### src/rtl/load_unit_if.sv
// Load unit bus bundle: decoder/ALU issue side, memory read port and writeback.
// The slave modport is the load unit; the master modport is its environment.
interface load_unit_if #(
    parameter int XLEN = 32,
    parameter int RD_W = 5
);
    logic            ld_valid;
    logic            ld;
    logic [2:0]      func3;
    logic [XLEN-1:0] addr;
    logic [RD_W-1:0] rd;
    logic            flush;
    logic            ld_ready;
    logic            busy;
    logic            mem_req;
    logic [XLEN-1:0] mem_addr;
    logic            mem_ack;
    logic [XLEN-1:0] mem_rdata;
    logic            wb_valid;
    logic [RD_W-1:0] wb_rd;
    logic [XLEN-1:0] wb_data;
    logic            ld_illegal;
    logic            ld_misalign;

    modport slave (
        input  ld_valid, ld, func3, addr, rd, flush, mem_ack, mem_rdata,
        output ld_ready, busy, mem_req, mem_addr, wb_valid, wb_rd, wb_data,
               ld_illegal, ld_misalign
    );

    modport master (
        output ld_valid, ld, func3, addr, rd, flush, mem_ack, mem_rdata,
        input  ld_ready, busy, mem_req, mem_addr, wb_valid, wb_rd, wb_data,
               ld_illegal, ld_misalign
    );
endinterface

### src/rtl/load_unit.sv
// Load unit: issues one word read per load, extracts/extends byte, half or word for writeback.
// Optional macro LOAD_MISALIGN_TRAP_EN traps misaligned lh/lhu/lw instead of force-aligning them.
//
//   state   | meaning
//   IDLE    | ready for issue
//   REQ     | mem_req held until mem_ack
//   DONE    | writeback strobe (suppressed if killed)
//   FAULT   | one-cycle illegal/misalign pulse
module load_unit #(
    parameter int XLEN = 32,
    parameter int RD_W = 5
) (
    input  logic       clk_i,
    input  logic       reset_i,
    load_unit_if.slave bus
);

    typedef enum logic [1:0] {
        S_IDLE  = 2'd0,
        S_REQ   = 2'd1,
        S_DONE  = 2'd2,
        S_FAULT = 2'd3
    } state_e;

    state_e          state_q, state_d;
    logic [2:0]      func3_q, func3_d;
    logic [1:0]      lane_q, lane_d;
    logic [RD_W-1:0] rd_q, rd_d;
    logic [XLEN-1:0] mem_addr_q, mem_addr_d;
    logic [XLEN-1:0] wb_data_q, wb_data_d;
    logic            kill_q, kill_d;
    logic            mis_q, mis_d;

    logic issue;
    logic func3_legal;
    logic misaligned;

    function automatic logic [XLEN-1:0] extract(
        input logic [2:0]      f3,
        input logic [1:0]      lane,
        input logic [XLEN-1:0] word
    );
        logic [7:0]      b;
        logic [15:0]     h;
        logic [XLEN-1:0] r;
        b = word[{lane, 3'b000} +: 8];
        h = lane[1] ? word[31:16] : word[15:0];
        case (f3[1:0])
            2'b00:   r = {{(XLEN-8){b[7] & ~f3[2]}}, b};
            2'b01:   r = {{(XLEN-16){h[15] & ~f3[2]}}, h};
            default: r = word;
        endcase
        return r;
    endfunction

    assign issue = (state_q == S_IDLE) && bus.ld_valid && bus.ld && !bus.flush;

    always_comb begin
        func3_legal = 1'b0;
        case (bus.func3)
            3'b000, 3'b001, 3'b010, 3'b100, 3'b101: func3_legal = 1'b1;
            default:                                func3_legal = 1'b0;
        endcase
    end

`ifdef LOAD_MISALIGN_TRAP_EN
    assign misaligned = ((bus.func3[1:0] == 2'b01) && bus.addr[0]) ||
                        ((bus.func3[1:0] == 2'b10) && (bus.addr[1:0] != 2'b00));
`else
    // Misaligned half/word loads are force-aligned by the extractor lane selection.
    assign misaligned = 1'b0;
`endif

    always_comb begin
        state_d    = state_q;
        func3_d    = func3_q;
        lane_d     = lane_q;
        rd_d       = rd_q;
        mem_addr_d = mem_addr_q;
        wb_data_d  = wb_data_q;
        kill_d     = kill_q;
        mis_d      = mis_q;

        case (state_q)
            S_IDLE: begin
                kill_d = 1'b0;
                if (issue) begin
                    func3_d = bus.func3;
                    lane_d  = bus.addr[1:0];
                    rd_d    = bus.rd;
                    if (!func3_legal) begin
                        mis_d   = 1'b0;
                        state_d = S_FAULT;
                    end else if (misaligned) begin
                        mis_d   = 1'b1;
                        state_d = S_FAULT;
                    end else begin
                        mem_addr_d = {bus.addr[XLEN-1:2], 2'b00};
                        state_d    = S_REQ;
                    end
                end
            end
            S_REQ: begin
                // A flush cannot withdraw the request; it only kills the writeback.
                kill_d = kill_q | bus.flush;
                if (bus.mem_ack) begin
                    wb_data_d = extract(func3_q, lane_q, bus.mem_rdata);
                    state_d   = S_DONE;
                end
            end
            S_DONE: begin
                kill_d  = 1'b0;
                state_d = S_IDLE;
            end
            S_FAULT: begin
                kill_d  = 1'b0;
                state_d = S_IDLE;
            end
            default: state_d = S_IDLE;
        endcase
    end

    always_ff @(posedge clk_i or posedge reset_i) begin
        if (reset_i) begin
            state_q    <= S_IDLE;
            func3_q    <= 3'b000;
            lane_q     <= 2'b00;
            rd_q       <= '0;
            mem_addr_q <= '0;
            wb_data_q  <= '0;
            kill_q     <= 1'b0;
            mis_q      <= 1'b0;
        end else begin
            state_q    <= state_d;
            func3_q    <= func3_d;
            lane_q     <= lane_d;
            rd_q       <= rd_d;
            mem_addr_q <= mem_addr_d;
            wb_data_q  <= wb_data_d;
            kill_q     <= kill_d;
            mis_q      <= mis_d;
        end
    end

    assign bus.busy       = (state_q != S_IDLE);
    assign bus.ld_ready   = (state_q == S_IDLE);
    assign bus.mem_req    = (state_q == S_REQ);
    assign bus.mem_addr   = mem_addr_q;
    assign bus.wb_valid   = (state_q == S_DONE) && !kill_q && !bus.flush;
    assign bus.wb_rd      = rd_q;
    assign bus.wb_data    = wb_data_q;
    assign bus.ld_illegal = (state_q == S_FAULT) && !mis_q;
`ifdef LOAD_MISALIGN_TRAP_EN
    assign bus.ld_misalign = (state_q == S_FAULT) && mis_q;
`else
    assign bus.ld_misalign = 1'b0;
`endif

endmodule

### src/flat_wrapper.sv
// flat-port wrapper written by rule: the top's interface ports become plain ports
module load_unit_flat 
#(
    parameter int XLEN = 32,
    parameter int RD_W = 5
)
  (clk_i, reset_i, bus_ld_valid, bus_ld, bus_func3, bus_addr, bus_rd, bus_flush, bus_mem_ack, bus_mem_rdata, bus_ld_ready, bus_busy, bus_mem_req, bus_mem_addr, bus_wb_valid, bus_wb_rd, bus_wb_data, bus_ld_illegal, bus_ld_misalign);
  load_unit_if #(.XLEN(XLEN), .RD_W(RD_W)) bus_i ();
  input  logic clk_i;
  input  logic reset_i;
  input wire logic [$bits(bus_i.ld_valid)-1:0] bus_ld_valid;
  input wire logic [$bits(bus_i.ld)-1:0] bus_ld;
  input wire logic [$bits(bus_i.func3)-1:0] bus_func3;
  input wire logic [$bits(bus_i.addr)-1:0] bus_addr;
  input wire logic [$bits(bus_i.rd)-1:0] bus_rd;
  input wire logic [$bits(bus_i.flush)-1:0] bus_flush;
  input wire logic [$bits(bus_i.mem_ack)-1:0] bus_mem_ack;
  input wire logic [$bits(bus_i.mem_rdata)-1:0] bus_mem_rdata;
  output wire logic [$bits(bus_i.ld_ready)-1:0] bus_ld_ready;
  output wire logic [$bits(bus_i.busy)-1:0] bus_busy;
  output wire logic [$bits(bus_i.mem_req)-1:0] bus_mem_req;
  output wire logic [$bits(bus_i.mem_addr)-1:0] bus_mem_addr;
  output wire logic [$bits(bus_i.wb_valid)-1:0] bus_wb_valid;
  output wire logic [$bits(bus_i.wb_rd)-1:0] bus_wb_rd;
  output wire logic [$bits(bus_i.wb_data)-1:0] bus_wb_data;
  output wire logic [$bits(bus_i.ld_illegal)-1:0] bus_ld_illegal;
  output wire logic [$bits(bus_i.ld_misalign)-1:0] bus_ld_misalign;
  assign bus_i.ld_valid = bus_ld_valid;
  assign bus_i.ld = bus_ld;
  assign bus_i.func3 = bus_func3;
  assign bus_i.addr = bus_addr;
  assign bus_i.rd = bus_rd;
  assign bus_i.flush = bus_flush;
  assign bus_i.mem_ack = bus_mem_ack;
  assign bus_i.mem_rdata = bus_mem_rdata;
  assign bus_ld_ready = bus_i.ld_ready;
  assign bus_busy = bus_i.busy;
  assign bus_mem_req = bus_i.mem_req;
  assign bus_mem_addr = bus_i.mem_addr;
  assign bus_wb_valid = bus_i.wb_valid;
  assign bus_wb_rd = bus_i.wb_rd;
  assign bus_wb_data = bus_i.wb_data;
  assign bus_ld_illegal = bus_i.ld_illegal;
  assign bus_ld_misalign = bus_i.ld_misalign;
  load_unit #(.XLEN(XLEN), .RD_W(RD_W)) u_core (.clk_i(clk_i), .reset_i(reset_i), .bus(bus_i));
endmodule
### config.mk
export PLATFORM = asap7
export DESIGN_NAME = load_unit_flat
export DESIGN_NICKNAME = d
export VERILOG_FILES = /design/src/rtl/load_unit_if.sv /design/src/rtl/load_unit.sv /design/src/flat_wrapper.sv
export SDC_FILE = /design/constraint.sdc
export NUM_CORES = 1
export LEC_CHECK = 0
export BUFFER_PORTS_ARGS = -buffer_cell BUFx4_ASAP7_75t_R
export CAP_MARGIN = 20
export CORE_MARGIN = 1
export CORE_UTILIZATION = 53
export CORNER = TC
export DETAILED_ROUTE_END_ITERATION = 12
export PLACE_DENSITY_LB_ADDON = 0.05
export SETUP_SLACK_MARGIN = 30.0
export SYNTH_ARGS = -nofsm -noshare
export SYNTH_HDL_FRONTEND = slang
export SYNTH_SLANG_ARGS = --single-unit
### constraint.sdc
# times in ps, capacitances in fF
create_clock -name clk_i -period 347 [get_ports clk_i]
set_clock_uncertainty 20 [all_clocks]
set_input_delay 86.75 -clock clk_i [delete_from_list [all_inputs] [get_ports clk_i]]
set_output_delay 86.75 -clock clk_i [all_outputs]
set_load 5 [all_outputs]
==> results_dict.tcl, run 1 <==
set metrics [dict create \
    clock-root-buffer "BUFx4" \
    first_pass_iters 2 \
    drc_errors 0 \
    synth-simple-area-share 0.178 \
    setup_viol 0 \
    rsz0062_at_grt "true" \
    start_util 0.543 \
    ir_drop_mv 8.82 \
    crit_buf_inv 2 \
    multiInputGateArea_sq_um 26.4 \
    netlist_area_sq_um 61.1 \
    yosysSeqAreaShare 0.465 \
    drive_above_1_share 0.482 \
    wl_per_cell_um 1.82 \
    crit_fanout 5 \
    cp_data_required_time_ps 240 \
    cp-endpoint "bus_mem_req" \
    crit_chain "INVx1 > AND2x2 > BUFx6f" \
    synth_compound_area_frac 0.255 \
    cp-end-kind "output pin" \
    hp-class "in -> reg" \
    clock_path_buffers 2 \
    num_vias 4556 \
    regToRegSetupSlack_ps 44 \
    die_w_um 12.7 \
    hold_ws_ps 30.8 \
    critPathMaxStageDelay_ps 84 \
    vias_per_cell 6.26 \
    worst_pin_slew_ps 125 \
    clock_latency_ps 63 \
    grt_max_degree 50 \
    placed_cell_area_sq_um 80.6 \
    synth-async-reset-ratio 1.00 \
    row_count 39 \
    final_cell_mix "154 x BUFx4, 77 x INVx1, 75 x DFFASRHQNx1, 75 x TIEHIx1, 59 x NAND2x1" \
    drt.antenna.violating_nets 0 \
    io_pins 153 \
    dpl.hpwl_um 1030 \
    clock-sinks 75 \
    fin_nets 723 \
    holdBufCountCts 0 \
    synth_adder_area_share 0 \
    place.gp.congestion 0.531 \
    critPathArrivalTime_ps 216 \
    cts_buffers 9 \
    drv_cap 0 \
    nFillCells 598 \
    first_global_vias 4458 \
    finalSetupTns_ps 0 \
    core_area_sq_um 113 \
    synth-main-ff-cell "DFFASRHQNx1" \
    dieArea_sq_um 162 \
    synthCells 422 \
    ff2ff_path_depth 6 \
    cts_tree "done" \
    slowest_stage "DFFASRHQNx1" \
    leakagePower_nw 62.7 \
    fp.dieH_um 12.7 \
    htree_levels 3 \
    fin_area_sq_um 83.0 \
    finalHoldViolations 0 \
    crit_type "reg -> out" \
    critPathTopFamily "flip-flops" \
    fin_crit_sh 0.929 \
    synth_comb_area_leader "compound AO/OA/AOI/OAI gates" \
    io_buffer_count 149 \
    worstReg2RegStart "u_core.state_q[0]$_DFFE_PP0P_" \
    yosysWarningCount 1 \
    timing.fmax_mhz 3100 \
    n_antenna_cell 0 \
    layout_min_cycle_time_ps 322 \
    cts.clk_slew.worst_paths_ps 25 \
    crit_cells 3 \
    synth_seq_cells 75 \
    ys_types 30 \
    area_delta_synth_final_pct 35.9 \
    max_slew_margin 0.611 \
    avgSynthCellArea_sq_um 0.145 \
    synth_xor_area_frac 0 \
    overflow 0 \
    finalMaxSlewViolations 0 \
    register_area_sq_um 28.4 \
    grt_pass1_wl_um 2130 \
    drt-total-wl_um 1330 \
    crit_path_start "u_core.state_q[0]$_DFFE_PP0P_" \
    drt_iter0_drc 82 \
    status "finished, final reports clean" \
    worstSetupStartpointType "flop" \
    timing.rr.end "u_core.bus.mem_addr[28]$_DFFE_PP0P_" \
    grt_usage 0.102 \
    p_per_area_mw_per_mm2 16200 \
    mostFrequentLayoutCell "BUFx4" \
]
-- layer usage --
metal	track usage	vias up	routed length, um
M1	-	1718	-
M3	0.193	336	627
M7	0	-	0
M2	0.233	2409	470
M5	0.0489	0	85
M4	0.0298	93	142
M6	0	0	0
-- synth_stat cells (4+ instances only) --
| master | number | area, sq um |
|---|---|---|
| OA31x2 | 16 | 3.50 |
| AOI22x1 | 16 | 2.33 |
| INVx1 | 79 | 3.46 |
| OA21x2 | 50 | 5.10 |
| BUFx2 | 16 | 1.17 |
| NAND2x1 | 59 | 5.16 |
| OA211x2 | 9 | 1.05 |
| AOI221x1 | 8 | 1.63 |
| AO21x1 | 4 | 0.350 |
| OR2x2 | 10 | 0.875 |
| DFFASRHQNx1 | 75 | 28.4 |
| AOI21x1 | 7 | 0.816 |
| AND2x2 | 41 | 3.59 |
| BUFx3 | 7 | 0.612 |
-- logic make-up after synthesis --
family | count (synthesis)
and+or+nand+nor | 122
DFF | 75
other | 2
AOI/OAI and AO/OA | 115
buffers and inverters | 108
-- repair_timing --
| action | CTS | global route |
|---|---|---|
| pin swaps | 2 | 2 |
| setup buffers | 3 | 1 |
| endpoints found under the setup margin | 4 | 5 |
| resized for setup | 6 | 3 |
-- stage by stage --
step | instances | worst slack [ps] | power, mW | util
final | 728 | 24.7 | 1.34 | 0.738
after global routing | 728 | 15.3 | 1.39 | 0.738
after CTS | 727 | 20.5 | 1.35 | 0.736
after detailed placement | 708 | 33.7 | 1.16 | 0.716
after global placement | 708 | 38.4 | 1.16 | 0.716
after floorplan | 498 | 45.6 | 0.943 | -
-- flip-flops by register name (all words and copies together) (netlist names) --
signal / count
u_core.lane_q: 2
u_core.bus.mem_addr: 30
u_core.state_q: 2
u_core.kill_q: 1
u_core.bus.wb_data: 32
u_core.bus.wb_rd: 5
u_core.func3_q: 3
-- area by class of cell --
class | instances | share of cell area
multi-input cells | 237 | 0.318
repair buffers | 165 | 0.206
tie cells | 78 | 0.0411
well taps | 78 | 0.0274
clock inverters | 2 | 0.00211
inverters | 79 | 0.0420
flip-flops and latches | 75 | 0.342
clock buffers | 14 | 0.0211
-- worst min-delay path by stage --
stage	startpoint	endpoint	cells past startpoint
after CTS	bus_addr[8]	u_core.bus.mem_addr[8]$_DFFE_PP0P_	2
after global routing	bus_addr[5]	u_core.bus.mem_addr[5]$_DFFE_PP0P_	2
after floorplan	u_core.bus.wb_data[0]$_DFFE_PP0P_	u_core.bus.wb_data[0]$_DFFE_PP0P_	1
after global placement	u_core.bus.wb_data[6]$_DFFE_PP0P_	u_core.bus.wb_data[6]$_DFFE_PP0P_	1
after detailed placement	u_core.bus.wb_data[2]$_DFFE_PP0P_	u_core.bus.wb_data[2]$_DFFE_PP0P_	1
final	bus_func3[2]	u_core.func3_q[2]$_DFFE_PP0P_	2
-- where the power goes --
group | leakage [nW] | switching, mW | total [mW] | internal [mW]
combinational | 46.2 | 0.357 | 0.691 | 0.334
clock | 2.44 | 0.0889 | 0.184 | 0.0952
sequential | 14.1 | 0.0783 | 0.470 | 0.391
total | 62.7 | 0.524 | 1.34 | 0.820
-- worst register-to-register path, stage by stage (launching register included) --
cell and delay, ps:
DFFASRHQNx1 83, NAND2x2 22, BUFx3 23, OR4x1 47, BUFx3 43, NAND2x1 24
OA21x2 24
Note: power is estimated with default switching activity, not from simulation.
==> inputs of run 2 (changes only) <==
- clock period: 347 -> 355 ps (I/O delays scaled with it)
==> run 2 against run 1 <==
Compared with the run above:
- non-clock buffer count is the same
- highest routed layer unchanged
- register-to-register slack gained 9 ps
- final area shrank 0.42%
- first-iteration DRC count shrank 37%
==> results_dict.tcl, run 2 (same netlist as run 1, synthesis figures left out) <==
set metrics [dict create \
    num_vias 4543 \
    wl_m3_um 629 \
    nFillCells 636 \
    largest_reg_flops 32 \
    setup_viol 0 \
    crit_buf_inv 2 \
    clock-root-buffer "BUFx4" \
    wl_per_cell_um 1.81 \
    rsz0062_at_grt "true" \
    cts.clk_slew.worst_paths_ps 25 \
    worst_pin_slew_ps 126 \
    place.gp.congestion 0.532 \
    total_power_mw 1.29 \
    clock_latency_ps 63 \
    cp_data_required_time_ps 246 \
    drt_iter0_drc 52 \
    timing.fmax_mhz 3070 \
    dr_wl_m4_um 126 \
    core_area_sq_um 113 \
    htree_levels 3 \
    crit_type "reg -> out" \
    clock_path_buffers 2 \
    cp-end-kind "output pin" \
    ir_drop_mv 8.48 \
    dpl.hpwl_um 1040 \
    dieArea_sq_um 162 \
    fp.dieH_um 12.7 \
    mostFrequentLayoutCell "BUFx4" \
    overflow 0 \
    crit_chain "INVx1 > AND2x2 > BUFx6f" \
    grt_max_degree 50 \
    hp-class "in -> reg" \
    grt_usage 0.101 \
    first_global_vias 4391 \
    row_count 39 \
    drc_errors 0 \
    n_antenna_cell 0 \
    drt-total-wl_um 1320 \
    io_buffer_count 149 \
    fin_nets 723 \
    vias_per_cell 6.25 \
    critPathTopFamily "flip-flops" \
    clock-sinks 75 \
    cts_tree "done" \
    layout_min_cycle_time_ps 326 \
    io_pins 153 \
    start_util 0.543 \
    drv_cap 0 \
    wl_m2_um 478 \
    crit_fanout 5 \
    drive_above_1_share 0.482 \
    area_delta_synth_final_pct 35.3 \
    finalSetupTns_ps 0 \
    fin_crit_sh 0.918 \
    drt.antenna.violating_nets 0 \
    critPathMaxStageDelay_ps 83 \
    cts_buffers 9 \
    finalHoldViolations 0 \
    finalMaxSlewViolations 0 \
    critPathArrivalTime_ps 217 \
    p_per_area_mw_per_mm2 15600 \
    first_pass_iters 4 \
    worstSetupStartpointType "flop" \
    grt_pass1_wl_um 2110 \
    slowest_stage "DFFASRHQNx1" \
    max_slew_margin 0.607 \
    final_cell_mix "153 x BUFx4, 77 x INVx1, 75 x DFFASRHQNx1, 75 x TIEHIx1, 59 x NAND2x1" \
    status "finished, final reports clean" \
    die_w_um 12.7 \
    leakagePower_nw 62.1 \
]
-- run 2: cell types whose count changed in the layout (fill, tap and decap cells not counted) --
cell | previous run | this run
INVx3 | 0 | 3
BUFx4 | 154 | 153
BUFx8 | 2 | 0
BUFx3 | 12 | 11
BUFx6f | 7 | 9
INVx4 | 2 | 1
BUFx10 | 3 | 1
NOR2x1 | 2 | 1
BUFx4f | 0 | 1
NOR2x2 | 0 | 1
-- run 2: per-stage QoR --
step	setup WS [ps]	utilization	hold slack (ps)	std cells	area, sq um
global placement	44.4	0.716	36.9	708	80.6
finish	29.1	0.734	32.2	727	82.7
detailed placement	40.1	0.716	37.4	708	80.6
floorplan	51.6	-	35.2	498	64.4
CTS	26.6	0.732	31.1	726	82.4
global route	22.2	0.734	28.1	727	82.7
-- run 2: area by class of cell --
type,count,area [sq um],area share
Sequential cell,75,28.4,0.344
Multi-Input combinational cell,237,26.5,0.320
Timing Repair Buffer,165,17.1,0.207
Inverter,79,3.48,0.0421
Tie cell,78,3.41,0.0413
Tap cell,78,2.27,0.0275
Clock buffer,11,1.20,0.0145
Clock inverter,4,0.306,0.00370
-- run 2: path summary, 6_finish.rpt --
check,start,to,slack (ps),cells after the start
max,u_core.state_q[0]$_DFFE_PP0P_,bus_mem_req,29,3
max reg2reg,u_core.lane_q[1]$_DFFE_PP0P_,u_core.bus.wb_data[17]$_DFFE_PP0P_,53,4
min,bus_addr[27],u_core.bus.mem_addr[27]$_DFFE_PP0P_,32,2
max in group asynchronous,reset_i,u_core.bus.wb_data[6]$_DFFE_PP0P_,193,3
min reg2reg,u_core.bus.wb_data[13]$_DFFE_PP0P_,u_core.bus.wb_data[13]$_DFFE_PP0P_,37,1
min in group asynchronous,reset_i,u_core.bus.mem_addr[29]$_DFFE_PP0P_,33,2
-- run 2: report_power, final --
| part | total [mW] | switching [mW] | leakage, nW | internal (mW) |
|---|---|---|---|---|
| sequential | 0.456 | 0.0733 | 14.1 | 0.382 |
| combinational | 0.679 | 0.352 | 46.3 | 0.327 |
| clock | 0.153 | 0.0879 | 1.78 | 0.0649 |
-- run 2: what timing repair did --
| item | in CTS | in global routing |
|---|---|---|
| setup endpoints to repair | 3 | 5 |
| hold buffers | 0 | 0 |
| resized for setup | 6 | 5 |
| pin swaps | 1 | 2 |
| setup buffers | 3 | 1 |
-- run 2: worst register-to-register path, stage by stage (launching register included) --
cell	delay [ps]
DFFASRHQNx1	68
INVx1	45
AO21x1	36
OA211x2	64
OA31x2	52
-- run 2: metal layers --
metal	global-route usage	vias up	part of all wire
M4	0.0295	91	0.096
M7	0	-	0
M2	0.228	2433	0.36
M5	0.0474	0	0.064
M1	-	1717	-
M3	0.195	302	0.48
M6	0	0	0
==> inputs of run 3 (changes only) <==
- ABC_AREA: not set -> 1
==> run 3 against run 2 <==
Compared with the run above:
- maximum frequency increased by 0.63%
- clock power up 11%
- sequential share of layout area down 0.26 points
- critical path depth did not move
- synthesized cell count up 7.3%
- final area up 0.76%
- non-clock buffer count up 4
- register-to-register slack better by 2 ps
- area after synthesis fell by 0.33%
- critical path type unchanged
- largest cell class unchanged
- largest power group unchanged
- highest routed layer unchanged
==> results_dict.tcl, run 3 <==
set metrics [dict create \
    critPathMaxStageDelay_ps 75 \
    status "finished, final reports clean" \
    wl_per_cell_um 1.74 \
    drc_errors 0 \
    htree_levels 3 \
    fp.dieH_um 12.7 \
    worstSetupStartpointType "flop" \
    yosysMostFrequentCell "INVx1" \
    ir_drop_mv 7.93 \
    cts_tree "done" \
    largest_reg_flops 32 \
    cp_data_required_time_ps 246 \
    crit_chain "INVx2 > AND4x1 > BUFx6f" \
    row_count 39 \
    max_slew_margin 0.529 \
    place.gp.congestion 0.589 \
    p_per_area_mw_per_mm2 15500 \
    synth_compound_area_frac 0.251 \
    dp.cells 744 \
    cts.clk_slew.worst_paths_ps 24 \
    synthCells 453 \
    hold_start "bus_addr[31]" \
    area_delta_synth_final_pct 36.8 \
    hold-path-endpoint "u_core.bus.mem_addr[31]$_DFFE_PP0P_" \
    clock-sinks 75 \
    io_pins 153 \
    clock_latency_ps 62 \
    synth_xor_area_frac 0 \
    crit_fanout 3 \
    worstReg2RegStart "u_core.state_q[1]$_DFFE_PP0P_" \
    die_w_um 12.7 \
    sw_frac_of_total 0.414 \
    crit_type "reg -> out" \
    synth_seq_cells 75 \
    pwr-share-seq 0.346 \
    switchingPower_mw 0.534 \
    fin_nets 759 \
    dp_slack_ps 38.0 \
    finalSetupTns_ps 0 \
    cts_buffers 9 \
    timing.rr.end "u_core.bus.wb_data[29]$_DFFE_PP0P_" \
    drive_above_1_share 0.351 \
    num_vias 4577 \
    clock_path_buffers 2 \
    fin_crit_sh 0.912 \
    dieArea_sq_um 162 \
    power_frac_comb 0.523 \
    p_int_mw 0.754 \
    final_cell_mix "154 x BUFx4, 91 x INVx1, 75 x DFFASRHQNx1, 75 x TIEHIx1, 43 x NAND2x1" \
    grt_pass1_wl_um 2140 \
    io_buffer_count 149 \
    rsz0062_at_grt "true" \
    yosysTopAreaCellShare 0.467 \
    dpl.hpwl_um 1060 \
    cp-end-kind "output pin" \
    drt-total-wl_um 1330 \
    drt.antenna.violating_nets 0 \
    n_antenna_cell 0 \
    start_util 0.541 \
    synth_comb_area_leader "compound AO/OA/AOI/OAI gates" \
    synth-simple-area-share 0.170 \
    timing.fmax_mhz 3090 \
    hold_depth 3 \
    setup_viol 0 \
    yosysSeqAreaShare 0.467 \
    overflow 0 \
    grt_usage 0.102 \
    total_power_mw 1.29 \
    layout_min_cycle_time_ps 324 \
    yosysWarningCount 1 \
    clock-root-buffer "BUFx4" \
    critPathArrivalTime_ps 215 \
    critPathTopFamily "flip-flops" \
    drt_iter0_drc 103 \
    clkPwrFrac 0.132 \
    synth_area_leaders "DFFASRHQNx1 47%, OAI21x1 7.7%, INVx1 6.6%" \
    first_pass_iters 3 \
    synthTopCellsByCount "92 x INVx1, 75 x DFFASRHQNx1, 43 x NAND2x1" \
    synth-async-reset-ratio 1.00 \
    grt_max_degree 76 \
    slowest_stage "DFFASRHQNx1" \
    finalMaxSlewViolations 0 \
    core_area_sq_um 113 \
    synth-main-ff-cell "DFFASRHQNx1" \
    ys_types 23 \
    regToRegSetupSlack_ps 55 \
    leakagePower_nw 62.5 \
    drv_cap 0 \
    crit_buf_inv 2 \
    netlist_area_sq_um 60.9 \
    finalHoldViolations 0 \
    synth_top_cell_by_area "DFFASRHQNx1" \
    fin_cells 764 \
    first_global_vias 4527 \
    worst_pin_slew_ps 151 \
    ff2ff_path_depth 6 \
    mostFrequentLayoutCell "BUFx4" \
    avgSynthCellArea_sq_um 0.134 \
    hp-class "in -> reg" \
    synth_adder_area_share 0 \
    vias_per_cell 5.99 \
    crit_path_start "u_core.state_q[1]$_DFFE_PP0P_" \
    setup_slack_ps 31.2 \
]
## run 3: per-stage QoR
| stage | hold WS, ps | area, sq um | utilization |
|---|---|---|---|
| 2_1_floorplan | 34.9 | 64.2 | - |
| 3_3_place_gp | 36.3 | 81.0 | 0.719 |
| 3_5_place_dp | 36.9 | 81.0 | 0.719 |
| 6_report | 31.5 | 83.3 | 0.740 |
| 4_1_cts | 29.8 | 83.2 | 0.739 |
| 5_1_grt | 27.7 | 83.3 | 0.740 |
## run 3: area by class of cell
type,instances,area (sq um)
flip-flops and latches,75,28.4
inverters,96,4.27
tie cells,78,3.41
well taps,78,2.27
multi-input cells,252,25.7
fillers,618,29.3
clock inverters,3,0.233
clock buffers,13,1.55
repair buffers,169,17.5
## run 3: power groups by stage
stage / combinational, mW / clock, mW / sequential, mW
floorplan: 0.462 / 0 / 0.437
global placement: 0.665 / 0 / 0.450
detailed placement: 0.671 / 0 / 0.453
CTS: 0.678 / 0.170 / 0.445
global route: 0.701 / 0.179 / 0.452
finish: 0.673 / 0.170 / 0.445
## run 3: worst reg2reg max path, stage by stage, from the launching register on
cell and delay, ps:
DFFASRHQNx1 75, INVx2 20, NOR2x2 19, NAND2x2 44, INVx2 54, OA21x2 37
AOI21x1 13
## run 3: repair_timing
item                                    4_1_cts  5_1_grt
endpoints found under the setup margin        3        4
pin swaps                                     1        2
setup buffers                                 4        0
hold buffers                                  0        0
resized for setup                             2        4
## run 3: cells by family (layout without fill, tap and decap cells)
logic type	after synthesis	in the layout
compound gates	136	136
buf+inv	124	281
flops	75	75
other cells	2	78
simple gates	116	116
## run 3: worst max path at each step
stage	end	slack (ps)	depth (start not counted)
detailed placement	u_core.bus.mem_addr[19]$_DFFE_PP0P_	38	7
finish	bus_wb_valid	31	3
floorplan	u_core.bus.mem_addr[10]$_DFFE_PP0P_	52	1
global placement	u_core.bus.mem_addr[11]$_DFFE_PP0P_	43	7
CTS	bus_busy	28	3
global route	bus_wb_valid	23	3
## run 3: metal layers
| layer | share of wire | GRT usage | wire length, um |
|---|---|---|---|
| M3 | 0.47 | 0.191 | 627 |
| M2 | 0.35 | 0.228 | 468 |
| M4 | 0.11 | 0.0400 | 147 |
| M5 | 0.065 | 0.0494 | 86 |
| M6 | 0 | 0 | 0 |
| M7 | 0 | 0 | 0 |
